### src/rtl/math_subtractor_brent_kung_pipe_008.sv
// Two-stage pipelined N-bit subtractor: diff = a - b - bin (mod 2^N).
// The subtraction is done as a + ~b + ~bin. Stage 1 registers the bitwise
// propagate/generate terms. Stage 2 resolves the carries with a Brent-Kung
// prefix tree, which treats the carry-in as bit -1. It then registers diff,
// the unsigned borrow-out and the signed overflow flag.
// Each stage has a valid flag and advances when it is empty or when the
// stage after it advances.
// Optional feature: define MATH_SUB_BK_ZERO_FLAG_EN to add the registered
// o_zero output.
module math_subtractor_brent_kung_pipe_008 #(
   parameter int N = 8
) (
   input  logic         i_clk,
   input  logic         i_rst_n,
   input  logic         i_valid,
   output logic         o_ready,
   input  logic [N-1:0] i_a,
   input  logic [N-1:0] i_b,
   input  logic         i_bin,
   output logic         o_valid,
   input  logic         i_ready,
   output logic [N-1:0] o_diff,
   output logic         o_bout,
`ifdef MATH_SUB_BK_ZERO_FLAG_EN
   output logic         o_zero,
`endif
   output logic         o_ovf
);

   // Prefix positions: 0 holds the carry-in, 1..N hold operand bits 0..N-1.
   localparam int M = N + 1;

   // Largest power-of-two span that is smaller than the number of positions.
   function automatic int top_step(input int m);
      int d;
      d = 1;
      while (d * 2 < m) begin
         d = d * 2;
      end
      return d;
   endfunction

   localparam int TOP_D = top_step(M);

   // Black cell: merges two groups into one group {generate, propagate}.
   function automatic logic [1:0] black_cell(input logic gh, input logic ph,
                                             input logic gl, input logic pl);
      return {gh | (ph & gl), ph & pl};
   endfunction

   // Gray cell: merges with a lower group that already includes the carry-in.
   function automatic logic gray_cell(input logic gh, input logic ph, input logic gl);
      return gh | (ph & gl);
   endfunction

   logic         s1_valid_r;
   logic [N-1:0] s1_p_r;
   logic [N-1:0] s1_g_r;
   logic         s1_cin_r;
   logic         s1_a_msb_r;
   logic         s1_b_msb_r;

   logic         s1_adv_s;
   logic         s2_adv_s;
   logic         in_xfer_s;
   logic [M-1:0] carry_s;
   logic [N-1:0] diff_s;
   logic         ovf_s;

   // Handshake: a stage may load when it is empty or when its contents move on.
   always_comb begin
      s2_adv_s  = ~o_valid | i_ready;
      s1_adv_s  = ~s1_valid_r | s2_adv_s;
      o_ready   = s1_adv_s;
      in_xfer_s = i_valid & s1_adv_s;
   end

   // Brent-Kung prefix tree: up-sweep builds power-of-two spans, down-sweep fills the gaps.
   always_comb begin
      logic [M-1:0] g_v;
      logic [M-1:0] p_v;
      logic [M-1:0] z_v;
      g_v = {s1_g_r, s1_cin_r};
      p_v = {s1_p_r, 1'b0};
      z_v = {{N{1'b0}}, 1'b1};
      for (int d = 1; d < M; d = d * 2) begin
         for (int i = 2 * d - 1; i < M; i = i + 2 * d) begin
            if (z_v[i-d]) begin
               g_v[i] = gray_cell(g_v[i], p_v[i], g_v[i-d]);
               p_v[i] = 1'b0;
               z_v[i] = 1'b1;
            end else begin
               {g_v[i], p_v[i]} = black_cell(g_v[i], p_v[i], g_v[i-d], p_v[i-d]);
               z_v[i] = 1'b0;
            end
         end
      end
      for (int d = TOP_D; d >= 1; d = d / 2) begin
         for (int i = 3 * d - 1; i < M; i = i + 2 * d) begin
            g_v[i] = gray_cell(g_v[i], p_v[i], g_v[i-d]);
            p_v[i] = 1'b0;
            z_v[i] = 1'b1;
         end
      end
      carry_s = g_v;
   end

   // Sum bits and signed overflow are formed from the resolved carries.
   always_comb begin
      diff_s = s1_p_r ^ carry_s[N-1:0];
      ovf_s  = (s1_a_msb_r != s1_b_msb_r) & (diff_s[N-1] != s1_a_msb_r);
   end

   // Stage 1: capture propagate/generate, carry-in and operand sign bits on a transfer.
   always_ff @(posedge i_clk or negedge i_rst_n) begin
      if (!i_rst_n) begin
         s1_valid_r <= 1'b0;
         s1_p_r     <= {N{1'b0}};
         s1_g_r     <= {N{1'b0}};
         s1_cin_r   <= 1'b0;
         s1_a_msb_r <= 1'b0;
         s1_b_msb_r <= 1'b0;
      end else begin
         if (s1_adv_s) begin
            s1_valid_r <= i_valid;
         end
         if (in_xfer_s) begin
            s1_p_r     <= i_a ^ ~i_b;
            s1_g_r     <= i_a & ~i_b;
            s1_cin_r   <= ~i_bin;
            s1_a_msb_r <= i_a[N-1];
            s1_b_msb_r <= i_b[N-1];
         end
      end
   end

   // Stage 2: register the result; hold everything while downstream stalls.
   always_ff @(posedge i_clk or negedge i_rst_n) begin
      if (!i_rst_n) begin
         o_valid <= 1'b0;
         o_diff  <= {N{1'b0}};
         o_bout  <= 1'b0;
         o_ovf   <= 1'b0;
`ifdef MATH_SUB_BK_ZERO_FLAG_EN
         o_zero  <= 1'b0;
`endif
      end else if (s2_adv_s) begin
         o_valid <= s1_valid_r;
         if (s1_valid_r) begin
            o_diff <= diff_s;
            o_bout <= ~carry_s[N];
            o_ovf  <= ovf_s;
`ifdef MATH_SUB_BK_ZERO_FLAG_EN
            o_zero <= (diff_s == {N{1'b0}});
`endif
         end
      end
   end

endmodule

### config.mk
export PLATFORM = asap7
export DESIGN_NAME = math_subtractor_brent_kung_pipe_008
export DESIGN_NICKNAME = d
export VERILOG_FILES = /design/src/rtl/math_subtractor_brent_kung_pipe_008.sv
export SDC_FILE = /design/constraint.sdc
export NUM_CORES = 1
export LEC_CHECK = 0
export BUFFER_PORTS_ARGS = -buffer_cell BUFx2_ASAP7_75t_R
export CAP_MARGIN = 40
export CORE_AREA = 2.5 2.5 9.5 9.7
export CORNER = WC
export DETAILED_ROUTE_END_ITERATION = 16
export DIE_AREA = 0 0 12 12.2
export PLACE_DENSITY = 0.86
export SLEW_MARGIN = 0
export SYNTH_ARGS = -nofsm -noshare
export SYNTH_HDL_FRONTEND = slang
export SYNTH_SLANG_ARGS = --single-unit
### constraint.sdc
# times in ps, capacitances in fF
create_clock -name i_clk -period 380 [get_ports i_clk]
set_clock_uncertainty 15 [all_clocks]
set_input_delay 38 -clock i_clk [delete_from_list [all_inputs] [get_ports i_clk]]
set_output_delay 38 -clock i_clk [all_outputs]
set_load 2 [all_outputs]
Word-level counts from Yosys, hierarchy flattened
Index checks and enable logic that the tools add are counted.
Widths: inputs -> output; s select.

storage, ports and cells
  output and inout port bits = 12
  input port bits = 21
  register bits = 31
  logic and storage cells = 53

operators by class
  eq/ne operators = 2
  bitwise gates (word level) = 40
  reductions and logical operators = 1

operator list
  operator          number
  $and 1x1->1       18
  $xor 8x8->8       2
  $or 1x1->1        14
  $and 8x8->8       1
  $not 8->8         1
  $not 1->1         4
  $ne 1x1->1        2
  $reduce_and 2->1  1

Logic depth before layout (Yosys ltp)
Gate-level depths: netlist (run 1).

  depth in word-level cells = 11
  mapped depth = 6
  gate-level depth less buffers = 5

Least setup slack after synthesis (run 1)
No wires, ideal clock.

  path type = reg-to-reg
  from = register s1_valid_r
  to = register s1_p_r[4]
  library setup time = 34.7 ps
  required time = 330.3 ps
  setup slack = 2.3 ps
  path buffers = 2
  stages on the path, launching flop included = 7
  data arrival time = 328.0 ps
  clock period less this slack = 377.7 ps
  cells stage by stage = DFFASRHQNx1 OR3x1 BUFx3 AND2x2 BUFx3 NOR2x1 AO21x1

on the way
  cells in the longest elaborated chain, start to end = 3

RTL lines
  what                    RTL line  RTL
  start, declared         56        logic s1_valid_r;
  start signal, assigned  125       s1_valid_r <= i_valid;
  $not 1->1               73        s1_adv_s = ~s1_valid_r | s2_adv_s;
  $or 1x1->1              73
  via o_ready             16        output logic o_ready,
  $and 1x1->1             75        in_xfer_s = i_valid & s1_adv_s;
  end signal, assigned    118       s1_p_r <= {N{1'b0}};
  end signal, assigned    128       s1_p_r <= i_a ^ ~i_b;
  end, declared           57        logic [N-1:0] s1_p_r;

The timed path passes the listed nets, and every way through them passes these cells.
A chain may end at the register's enable or synchronous reset.

Final worst setup path (run 1)
  from = register s1_p_r[2]
  to = register o_diff[5]

on the way
  cells in the longest elaborated chain, start to end = 6
  elaborated cells between the ends (all ways) = 8
  classes of those cells = bitwise: 8

RTL lines
  what                                              RTL line  RTL
  $and 1x1->1                                       48        return {gh | (ph & gl), ph & pl};
  $or 1x1->1 / $and 1x1->1 (equally long branches)  48, 53
  $or 1x1->1 *                                      53        return gh | (ph & gl);
  $and 1x1->1 *                                     53
  $or 1x1->1 *                                      53
  $xor 8x8->8 *                                     110       diff_s = s1_p_r ^ carry_s[N-1:0];
  end signal, assigned                              141       o_diff <= {N{1'b0}};
  end signal, assigned                              150       o_diff <= diff_s;
  end, declared                                     22        output logic [N-1:0] o_diff,

Every way passes the cells marked *; elsewhere a longest branch is shown, timed or not.

==> results of run 1 <==
-- metal layers --
layer / vias to the layer above / track usage, % / wire length [um]
M7: - / 0 / 0
M6: 0 / 0 / 0
M5: 2 / 2.10 / 25
M4: 18 / 1.76 / 51
M3: 97 / 7.58 / 221
M2: 951 / 7.69 / 160
M1: 731 / - / -
-- power by group --
group	internal [W]	switching, W	total [W]
clock	0.0000125	0.0000223	0.0000348
combinational	0.0000511	0.0000422	0.0000935
sequential	0.0000839	0.00000868	0.0000926
total	0.000147	0.0000732	0.000221
-- stage by stage --
step / instance area (um^2) / power (W)
floorplan: 25.5 / 0.000158
global placement: 29.9 / 0.000181
detailed placement: 29.9 / 0.000183
CTS: 32.5 / 0.000220
global route: 33.0 / 0.000230
finish: 33.0 / 0.000221
-- registers in the layout, summed over array words and instances (netlist names) --
name,flops
o_bout,1
s1_g_r,8
s1_b_msb_r,1
s1_p_r,8
s1_valid_r,1
o_ovf,1
o_valid,1
o_diff,8
s1_cin_r,1
s1_a_msb_r,1
-- placed cells by master (no fill, tap or decap), drive strengths merged --
cell and count:
AND2 1, AND3 7, AND4 2, AO21 11, AO221 1, AOI21 2
BUF 86, DFFASRHQN 31, INV 23, NAND2 8, NOR2 10, OA21 18
OA211 2, OAI21 9, OAI22 1, OR2 5, OR3 13, OR4 1
TIEHI 31, XNOR2 9, XOR2 5
-- what timing repair did --
| action | 4_1_cts | 5_1_grt |
|---|---|---|
| setup buffers | 1 | 5 |
| endpoints found under the setup margin | 1 | 5 |
| pin swaps | 0 | 1 |
| resized for setup | 0 | 3 |
| hold endpoints to repair | 44 | 0 |
| hold buffers | 28 | 0 |
-- cell families (layout without fill, tap and decap cells) --
logic type	Yosys count	in the layout	synth area share, %
buffers and inverters	28	109	5.84
DFF	31	31	48.5
xor gates and xnor gates	14	14	9.27
AOI/OAI and AO/OA	44	44	19.0
other	1	31	0.181
and+or+nand+nor	47	47	17.2
-- Yosys cell counts (all sizes together) --
cell type / number
OA21: 18
OR4: 1
INV: 23
OR3: 13
DFFASRHQN: 31
OAI22: 1
XOR2: 5
OA211: 2
TIEHI: 1
AO21: 11
NOR2: 10
XNOR2: 9
OR2: 5
AO221: 1
AND2: 1
AND3: 7
BUF: 5
AOI21: 2
NAND2: 8
AND4: 2
OAI21: 9
-- worst paths after layout --
kind	from	end	slack (ps)	depth (start not counted)
worst min-delay path	i_rst_n	o_diff[0]$_DFFE_PN0P_	0.8	2
worst max-delay path	s1_p_r[2]$_DFFE_PN0P_	o_diff[5]$_DFFE_PN0P_	6	5
max in group asynchronous	i_rst_n	s1_p_r[4]$_DFFE_PN0P_	298	2
worst max register to register	s1_p_r[2]$_DFFE_PN0P_	o_diff[5]$_DFFE_PN0P_	6	5
min in group i_clk	i_ready	o_valid$_DFFE_PN0P_	9	4
worst min register to register	s1_g_r[0]$_DFFE_PN0P_	s1_g_r[0]$_DFFE_PN0P_	66	1
-- final cells by class --
type | count | area, um^2 | area share, %
clock buffers | 6 | 0.437 | 1.33
inverters | 23 | 1.01 | 3.05
multi-input cells | 105 | 11.2 | 33.8
well taps | 50 | 1.46 | 4.42
tie cells | 31 | 1.36 | 4.11
repair buffers | 80 | 5.85 | 17.7
flip-flops and latches | 31 | 11.8 | 35.6
==> impl_metrics.tcl, run 1 <==
set metrics [dict create \
    timing.critical_path.mode_cell "OA21x2_ASAP7_75t_R" \
    post_synth_inst_count 165 \
    row_count 25 \
    fillers 246 \
    count_of_state_elements_after_synthesis 31 \
    placed_cells_incl_taps 286 \
    drcViolationCount 0 \
    peakVddDrop_v 0.00155 \
    holdWs_ps 0.791 \
    cp-start-kind "register" \
    cts.root.buffer_cell "BUFx2_ASAP7_75t_R" \
    clock_tree.htree_level_count 2 \
    synth_area_leaders "DFFASRHQNx1_ASAP7_75t_R 49%, OA21x2_ASAP7_75t_R 7.6%, XNOR2x2_ASAP7_75t_R 6.0%, OR3x1_ASAP7_75t_R 4.7%, OAI21x1_ASAP7_75t_R 4.3%" \
    floorplan.initialDensity_pct 51.9 \
    setup_slack_ps 5.59 \
    clk_transition_reported_paths_ps 40 \
    worst_path_max_delay_cell "DFFASRHQNx1_ASAP7_75t_R" \
    tightest_slew_ps 200 \
    fin_nets 298 \
    timing.critical_path.buf_inv 0 \
    port-buffer-count 32 \
    slew_viol_final 0 \
    chipHeight_um 12.2 \
    clkLatencyLatePin_ps 73 \
    crit_end_element "register" \
    critical_path_required_ps 411 \
    post_layout_nonfiller_instances 326 \
    gr-total-overflow 0 \
    detailed_route_wl_um 458 \
    detailed_place_hpwl_um 351 \
    netlist.top_cell.by_area "DFFASRHQNx1_ASAP7_75t_R" \
    clkSinkCount 31 \
    post-synth-top-area-fraction_pct 48.5 \
    finalSetupViolations 0 \
    syn_avg_cell_area_um2 0.147 \
    floorplan.die.width_um 12 \
    synthesis.yosys.warnings 1 \
    antenna-diode-count 0 \
    hold_viol 0 \
    synth-seq-area-share_pct 48.5 \
    run_status "finished, final reports clean" \
    ioPinCount 33 \
    post-route-min-period_ps 374 \
    drv.max_cap_violation_count 0 \
    final.setup.tns_ps 0 \
    wire_per_inst_um 1.40 \
    p_leak_nw 297 \
    timing.critical_path.slowest_cell_delay_ps 111 \
    drt.antenna.violating_nets 0 \
    area.growth.synth_to_final_pct 36.3 \
    netlist_area_um2 24.2 \
    post_route_cells_drive_above_1_share_pct 46.0 \
    final_core_occ_pct 70.8 \
    count_of_vias_placed_by_the_detailed_router 1799 \
    critical-path-top-delay-family "compound AO/OA/AOI/OAI gates" \
    routabilityCongestion 0.507 \
    worstSetupPathType "register to register" \
    cts-root-to-sink-buffers 2 \
    grt_pass1_vias 1603 \
    cp_cell_sequence "OR2x2 > OA21x2 > OA21x2 > XOR2x2 > OA21x2" \
    synth.distinct_cells 22 \
    grt_start_max_net_pins 32 \
    fmax_mhz 2670 \
    cts_tree "built" \
    power.density_mw_per_mm2 6690 \
    dp_slack_ps 7.19 \
    global_route_total_usage_across_every_layer_pct 3.91 \
    placeableCoreArea_um2 46.7 \
    timing.critical_path.fanout_max 6 \
    worst_hold_path_class "input pin to async pin" \
    period_share_pct 98.5 \
    dr.pass1.iters 3 \
    arrival_ps 405 \
    grt_first_pass_wirelength_um 746 \
    maxSlewHeadroom_pct 37.6 \
    fp.dieArea_um2 146 \
    drt_first_iter_violations 36 \
    tritoncts_buffers 5 \
    avgViaCountPerCell 5.52 \
]
Note: power is estimated with default switching activity, not from simulation.
==> inputs of run 2 (changes only) <==
--- a/config.mk
+++ b/config.mk
@@ -5,8 +5,8 @@
 export SDC_FILE = /design/constraint.sdc
 export NUM_CORES = 1
 export LEC_CHECK = 0
+export ABC_AREA = 1
 export BUFFER_PORTS_ARGS = -buffer_cell BUFx2_ASAP7_75t_R
-export CAP_MARGIN = 40
 export CORE_AREA = 2.5 2.5 9.5 9.7
 export CORNER = WC
 export DETAILED_ROUTE_END_ITERATION = 16
==> run 2 against run 1 <==
Effect of this change:
- sequential share of layout area shrank 0.31 points
- via count shrank 2.9%
- hold slack gained 1.7 ps
- flip-flop and latch count is the same
- maximum frequency grew 2.5%
- synthesized area shrank 0.24%
- worst setup slack gained 9.0 ps
==> impl_metrics.tcl, run 2 <==
set metrics [dict create \
    post-route-min-period_ps 365 \
    drt.antenna.violating_nets 0 \
    finalSetupViolations 0 \
    final.setup.tns_ps 0 \
    rrSetupSlack_ps 15 \
    count_of_state_elements_after_synthesis 31 \
    cp-start-kind "register" \
    run_status "finished, final reports clean" \
    final_core_occ_pct 71.4 \
    worst_hold_path_class "input pin to register" \
    timing.critical_path.fanout_max 17 \
    synthesis.yosys.warnings 1 \
    ioPinCount 33 \
    cts.root.buffer_cell "BUFx2_ASAP7_75t_R" \
    critical-path-top-delay-family "flip-flops" \
    ys.flop_type "DFFASRHQNx1_ASAP7_75t_R" \
    async_reset_ff_share_pct 100 \
    arrival_ps 398 \
    port-buffer-count 32 \
    fmax_mhz 2740 \
    global_route_total_usage_across_every_layer_pct 3.90 \
    hold_viol 0 \
    area.growth.synth_to_final_pct 37.8 \
    worstSetupPathType "register to register" \
    worst_path_max_delay_cell "DFFASRHQNx1_ASAP7_75t_R" \
    netlist.top_cell.by_area "DFFASRHQNx1_ASAP7_75t_R" \
    cp_cell_sequence "NOR2x2 > AO21x1 > BUFx3 > AO22x2" \
    p_leak_nw 288 \
    clk_transition_reported_paths_ps 49 \
    antenna-diode-count 0 \
    regArea_um2 11.8 \
    drcViolationCount 0 \
    drv.max_cap_violation_count 0 \
    cts-root-to-sink-buffers 2 \
    chipHeight_um 12.2 \
    slew_viol_final 0 \
    floorplan.die.width_um 12 \
    post_dp_cell_area_um2 29.2 \
    detailed_place_hpwl_um 339 \
    largestRegisters "o_diff: 8 flops, s1_g_r: 8 flops, s1_p_r: 8 flops" \
    final_common_cell "BUFx2_ASAP7_75t_R" \
    synth-seq-area-share_pct 48.6 \
    drt_first_iter_violations 57 \
    dr.pass1.iters 3 \
    fp.dieArea_um2 146 \
    clkLatencyLatePin_ps 77 \
    netlist_area_um2 24.2 \
    tightest_slew_ps 146 \
    period_share_pct 96.2 \
    cts.repair.resized 0 \
    most-common-layout-cells "84 x BUFx2_ASAP7_75t_R, 40 x INVx1_ASAP7_75t_R, 31 x DFFASRHQNx1_ASAP7_75t_R, 31 x TIEHIx1_ASAP7_75t_R, 15 x NOR2x1_ASAP7_75t_R" \
    post_layout_nonfiller_instances 335 \
    power.density_mw_per_mm2 7170 \
    floorplan.initialDensity_pct 51.8 \
    row_count 25 \
    tritoncts_buffers 5 \
    syn_avg_cell_area_um2 0.142 \
    timing.critical_path.buf_inv 1 \
    synth.most_common_cell "INVx1_ASAP7_75t_R" \
    post_route_cells_drive_above_1_share_pct 40.4 \
    critical_path_required_ps 412 \
    timing.critical_path.slowest_cell_delay_ps 115 \
    synth_area_leaders "DFFASRHQNx1_ASAP7_75t_R 49%, INVx1_ASAP7_75t_R 7.2%, AOI21x1_ASAP7_75t_R 6.3%, NOR2x1_ASAP7_75t_R 5.4%, OAI21x1_ASAP7_75t_R 5.3%" \
    post-synth-top-area-fraction_pct 48.6 \
    grt_pass1_vias 1667 \
    grt_start_max_net_pins 23 \
    detailed_route_wl_um 455 \
    wire_per_inst_um 1.36 \
    synth_commonest_cells "40 x INVx1_ASAP7_75t_R, 31 x DFFASRHQNx1_ASAP7_75t_R, 15 x NOR2x1_ASAP7_75t_R" \
    grt_use_m4_pct 1.84 \
    avgViaCountPerCell 5.21 \
    fin_nets 305 \
    final_design_area_no_fill_um2 33.3 \
    grt_use_m3_pct 6.74 \
    count_of_vias_placed_by_the_detailed_router 1747 \
    cts_tree "built" \
    clock_tree.htree_level_count 2 \
    gr-total-overflow 0 \
    clkSinkCount 31 \
    synth.distinct_cells 20 \
    peakVddDrop_v 0.00144 \
    grt_most_used_layer "M2" \
    grt_first_pass_wirelength_um 754 \
    multi_input_comb_area_um2 9.96 \
    post_synth_inst_count 170 \
    placeableCoreArea_um2 46.7 \
    maxSlewHeadroom_pct 54.2 \
    placed_cells_incl_taps 284 \
    groute.layer.m2.usage_pct 8.38 \
    fillers 235 \
    routabilityCongestion 0.512 \
    crit_end_element "register" \
]
## run 2: layout make-up
| class | instances | share of cell area, % |
|---|---|---|
| clock buffers | 8 | 2.93 |
| multi-input cells | 93 | 29.9 |
| tie cells | 31 | 4.07 |
| well taps | 50 | 4.38 |
| flip-flops and latches | 31 | 35.3 |
| inverters | 41 | 5.52 |
| repair buffers | 81 | 17.9 |
## run 2: path summary, 6_finish.rpt
kind,cells after the start,end,startpoint
setup / recovery,4,s1_p_r[5]$_DFFE_PN0P_,o_valid$_DFFE_PN0P_
hold / removal,4,s1_g_r[5]$_DFFE_PN0P_,i_a[5]
setup reg to reg,4,s1_p_r[5]$_DFFE_PN0P_,o_valid$_DFFE_PN0P_
hold reg to reg,1,o_diff[1]$_DFFE_PN0P_,o_diff[1]$_DFFE_PN0P_
max in group asynchronous,4,s1_b_msb_r$_DFFE_PN0P_,i_rst_n
min in group asynchronous,3,s1_a_msb_r$_DFFE_PN0P_,i_rst_n
## run 2: repair_timing
item,in CTS,in global routing
hold buffers,37,3
setup buffers,0,3
hold endpoints to repair,51,3
endpoints found under the setup margin,0,1
## run 2: cells by family (layout without fill, tap and decap cells)
kind of cell    after synthesis  after routing  synth area share (%)
other cells                   1             31                 0.181
flops                        31             31                  48.6
compound gates               58             58                  26.5
xor+xnor                      6              6                  3.98
buf+inv                      45            130                  9.96
simple gates                 29             29                  10.7
## run 2: worst reg2reg max path: cells and delay by family (launching register included)
kind / cells / stage delay (ps)
AND/OR/NAND/NOR: 1 / 31
AO/OA/AOI/OAI: 2 / 107
buffers and inverters: 1 / 68
flip-flops: 1 / 115
## run 2: layer usage
metal  wire, um  vias up
M5           31        0
M7            0        -
M2          179      913
M1            -      727
M6            0        0
M4           47       20
M3          196       87
## run 2: power by group
| part | switching (W) | leakage, nW | internal (W) | total [W] |
|---|---|---|---|---|
| logic | 0.0000403 | 194 | 0.0000409 | 0.0000815 |
| registers | 0.0000115 | 75.9 | 0.0000842 | 0.0000957 |
| clock network | 0.0000255 | 17.4 | 0.0000363 | 0.0000617 |
## run 2: per-stage QoR
stage	total power [W]	setup slack [ps]	hold WS [ps]
global placement	0.000173	27.4	39.7
CTS	0.000239	13.9	0.0160
global route	0.000249	-0.333	0.0906
detailed placement	0.000174	24.1	39.5
floorplan	0.000154	10.9	-5.25
finish	0.000239	14.6	2.45
==> inputs of run 3 (changes only) <==
--- a/config.mk
+++ b/config.mk
@@ -7,11 +7,11 @@
 export LEC_CHECK = 0
 export ABC_AREA = 1
 export BUFFER_PORTS_ARGS = -buffer_cell BUFx2_ASAP7_75t_R
-export CORE_AREA = 2.5 2.5 9.5 9.7
+export CORE_AREA = 2.5 2.5 11.5 8.2
 export CORNER = WC
 export DETAILED_ROUTE_END_ITERATION = 16
-export DIE_AREA = 0 0 12 12.2
-export PLACE_DENSITY = 0.86
+export DIE_AREA = 0 0 14 10.7
+export PLACE_DENSITY = 0.85
 export SLEW_MARGIN = 0
 export SYNTH_ARGS = -nofsm -noshare
 export SYNTH_HDL_FRONTEND = slang
==> run 3 against run 2 <==
Effect of this change:
- the flow now finishes with violations (negative hold slack)
- sequential share of layout area is 0.25 points higher
- die area is 2.3% higher
- design area is 0.70% lower
- global-route usage is 0.21 points higher
- core utilization is 2.6 points lower
- largest power group unchanged
==> impl_metrics.tcl, run 3 (synthesis gave the netlist of run 2 again) <==
set metrics [dict create \
    run_status "complete, but fails checks" \
    failed_checks "negative hold slack" \
    r2r.worst_path.cells 6 \
    post-layout-total-power_w 0.000227 \
    drv.max_cap_violation_count 0 \
    cp-start-kind "register" \
    peakVddDrop_v 0.00281 \
    gr-total-overflow 0 \
    timing.critical_path.fanout_max 12 \
    clkSinkCount 31 \
    placeableCoreArea_um2 48.1 \
    fin_nets 310 \
    grt_first_pass_wirelength_um 785 \
    cts_tree "built" \
    chipHeight_um 10.7 \
    avgViaCountPerCell 5.45 \
    post_route_cells_drive_above_1_share_pct 41.4 \
    timing.rr.end "s1_p_r[6]$_DFFE_PN0P_" \
    ioPinCount 33 \
    fmax_mhz 2730 \
    worst_hold_path_class "input pin to async pin" \
    most-common-layout-cells "92 x BUFx2_ASAP7_75t_R, 40 x INVx1_ASAP7_75t_R, 31 x DFFASRHQNx1_ASAP7_75t_R, 31 x TIEHIx1_ASAP7_75t_R, 15 x NOR2x1_ASAP7_75t_R" \
    slew_viol_final 0 \
    wire_per_inst_um 1.48 \
    routabilityCongestion 0.544 \
    final_design_area_no_fill_um2 33.1 \
    drcViolationCount 0 \
    crit_end_element "register" \
    critical_path.reg2reg.startpoint "o_valid$_DFFE_PN0P_" \
    grt_pass1_vias 1640 \
    placed_cells_incl_taps 276 \
    tritoncts_buffers 5 \
    clk_transition_reported_paths_ps 46 \
    rrSetupSlack_ps 13 \
    count_of_vias_placed_by_the_detailed_router 1799 \
    floorplan.initialDensity_pct 50.2 \
    drt.antenna.violating_nets 0 \
    floorplan.die.width_um 14 \
    drt_first_iter_violations 26 \
    hold_viol 14 \
    fillers 229 \
    arrival_ps 394 \
    detailed_place_hpwl_um 361 \
    grt_start_max_net_pins 32 \
    clkLatencyLatePin_ps 77 \
    dr.pass1.iters 4 \
    area.growth.synth_to_final_pct 36.9 \
    holdWs_ps -3.50 \
    period_share_pct 96.5 \
    cts.repair.resized 0 \
    worst_path_max_delay_cell "DFFASRHQNx1_ASAP7_75t_R" \
    fp.dieArea_um2 150 \
    post_layout_nonfiller_instances 330 \
    clock_tree.htree_level_count 2 \
    finalSetupViolations 0 \
    cts-root-to-sink-buffers 2 \
    detailed_route_wl_um 488 \
    cp_cell_sequence "NOR2x2 > AO21x1 > INVx4 > OAI21x1 > AO21x1 > OAI21x1" \
    power.density_mw_per_mm2 6870 \
    worst_setup_path_endpoint "s1_p_r[6]$_DFFE_PN0P_" \
    cts.root.buffer_cell "BUFx2_ASAP7_75t_R" \
    port-buffer-count 32 \
    post-route-min-period_ps 367 \
    final_common_cell "BUFx2_ASAP7_75t_R" \
    global_route_total_usage_across_every_layer_pct 4.12 \
    timing.critical_path.slowest_cell_delay_ps 108 \
    largestRegisters "o_diff: 8 flops, s1_g_r: 8 flops, s1_p_r: 8 flops" \
    tightest_slew_ps 203 \
    maxSlewHeadroom_pct 36.5 \
    post_dp_cell_area_um2 29.0 \
    row_count 20 \
    p_leak_nw 284 \
    worstSetupPathType "register to register" \
    crit_startpoint "o_valid$_DFFE_PN0P_" \
    antenna-diode-count 0 \
    critical_path_required_ps 408 \
]
==> run 3: metal layers <==
metal | global-route usage, % | routed length, um | vias up
M1 | - | - | 737
M2 | 8.63 | 184 | 966
M3 | 7.26 | 217 | 76
M4 | 2.62 | 56 | 20
M5 | 1.83 | 29 | 0
M6 | 0 | 0 | 0
M7 | 0 | 0 | -
==> run 3: power breakdown <==
group          internal (W)  switching (W)  leakage (nW)  total (W)
registers         0.0000842      0.0000115          75.9  0.0000957
logic             0.0000418      0.0000410           197  0.0000830
clock network     0.0000221      0.0000263          11.3  0.0000485
==> run 3: timing repair <==
| item | CTS | global route |
|---|---|---|
| endpoints found under the setup margin | 0 | 4 |
| endpoints found under the hold margin | 49 | 8 |
| setup buffers | 0 | 3 |
| hold buffers | 36 | 7 |
==> run 3: how the worst min path moves through the flow <==
stage | start | endpoint | slack, ps | cells past startpoint
finish | i_rst_n | o_diff[7]$_DFFE_PN0P_ | -3 | 2
global route | i_b[5] | s1_g_r[5]$_DFFE_PN0P_ | 1 | 4
CTS | i_b[6] | s1_p_r[6]$_DFFE_PN0P_ | 0.04 | 4
detailed placement | i_bin | s1_cin_r$_DFFE_PN0P_ | 40 | 2
global placement | i_bin | s1_cin_r$_DFFE_PN0P_ | 40 | 2
floorplan | i_rst_n | o_bout$_DFFE_PN0P_ | -5 | 0
==> run 3: final cells by class <==
type / instances / area [um^2] / area share (%)
Inverter: 41 / 1.84 / 5.56
Tie cell: 31 / 1.36 / 4.10
Sequential cell: 31 / 11.8 / 35.5
Multi-Input combinational cell: 93 / 9.96 / 30.1
Tap cell: 40 / 1.17 / 3.53
Clock inverter: 1 / 0.0875 / 0.265
Clock buffer: 7 / 0.642 / 1.94
Timing Repair Buffer: 86 / 6.27 / 19.0
==> run 3: critical path, delay by kind of cell (launching register included) <==
| family | cells | cell delay [ps] |
|---|---|---|
| DFF | 1 | 108 |
| buffers and inverters | 1 | 38 |
| AOI/OAI and AO/OA | 4 | 137 |
| and+or+nand+nor | 1 | 33 |
==> run 3: through the flow <==
stage | util (%) | hold WS, ps | setup slack (ps) | setup TNS, ps
final | 68.7 | -3.50 | 13.5 | 0
after global routing | 68.7 | 1.23 | -0.665 | -0.665
after CTS | 67.2 | 0.0397 | 7.85 | 0
after detailed placement | 60.2 | 39.9 | 15.4 | 0
after global placement | 60.2 | 39.6 | 20.1 | 0
after floorplan | - | -5.25 | 10.9 | 0
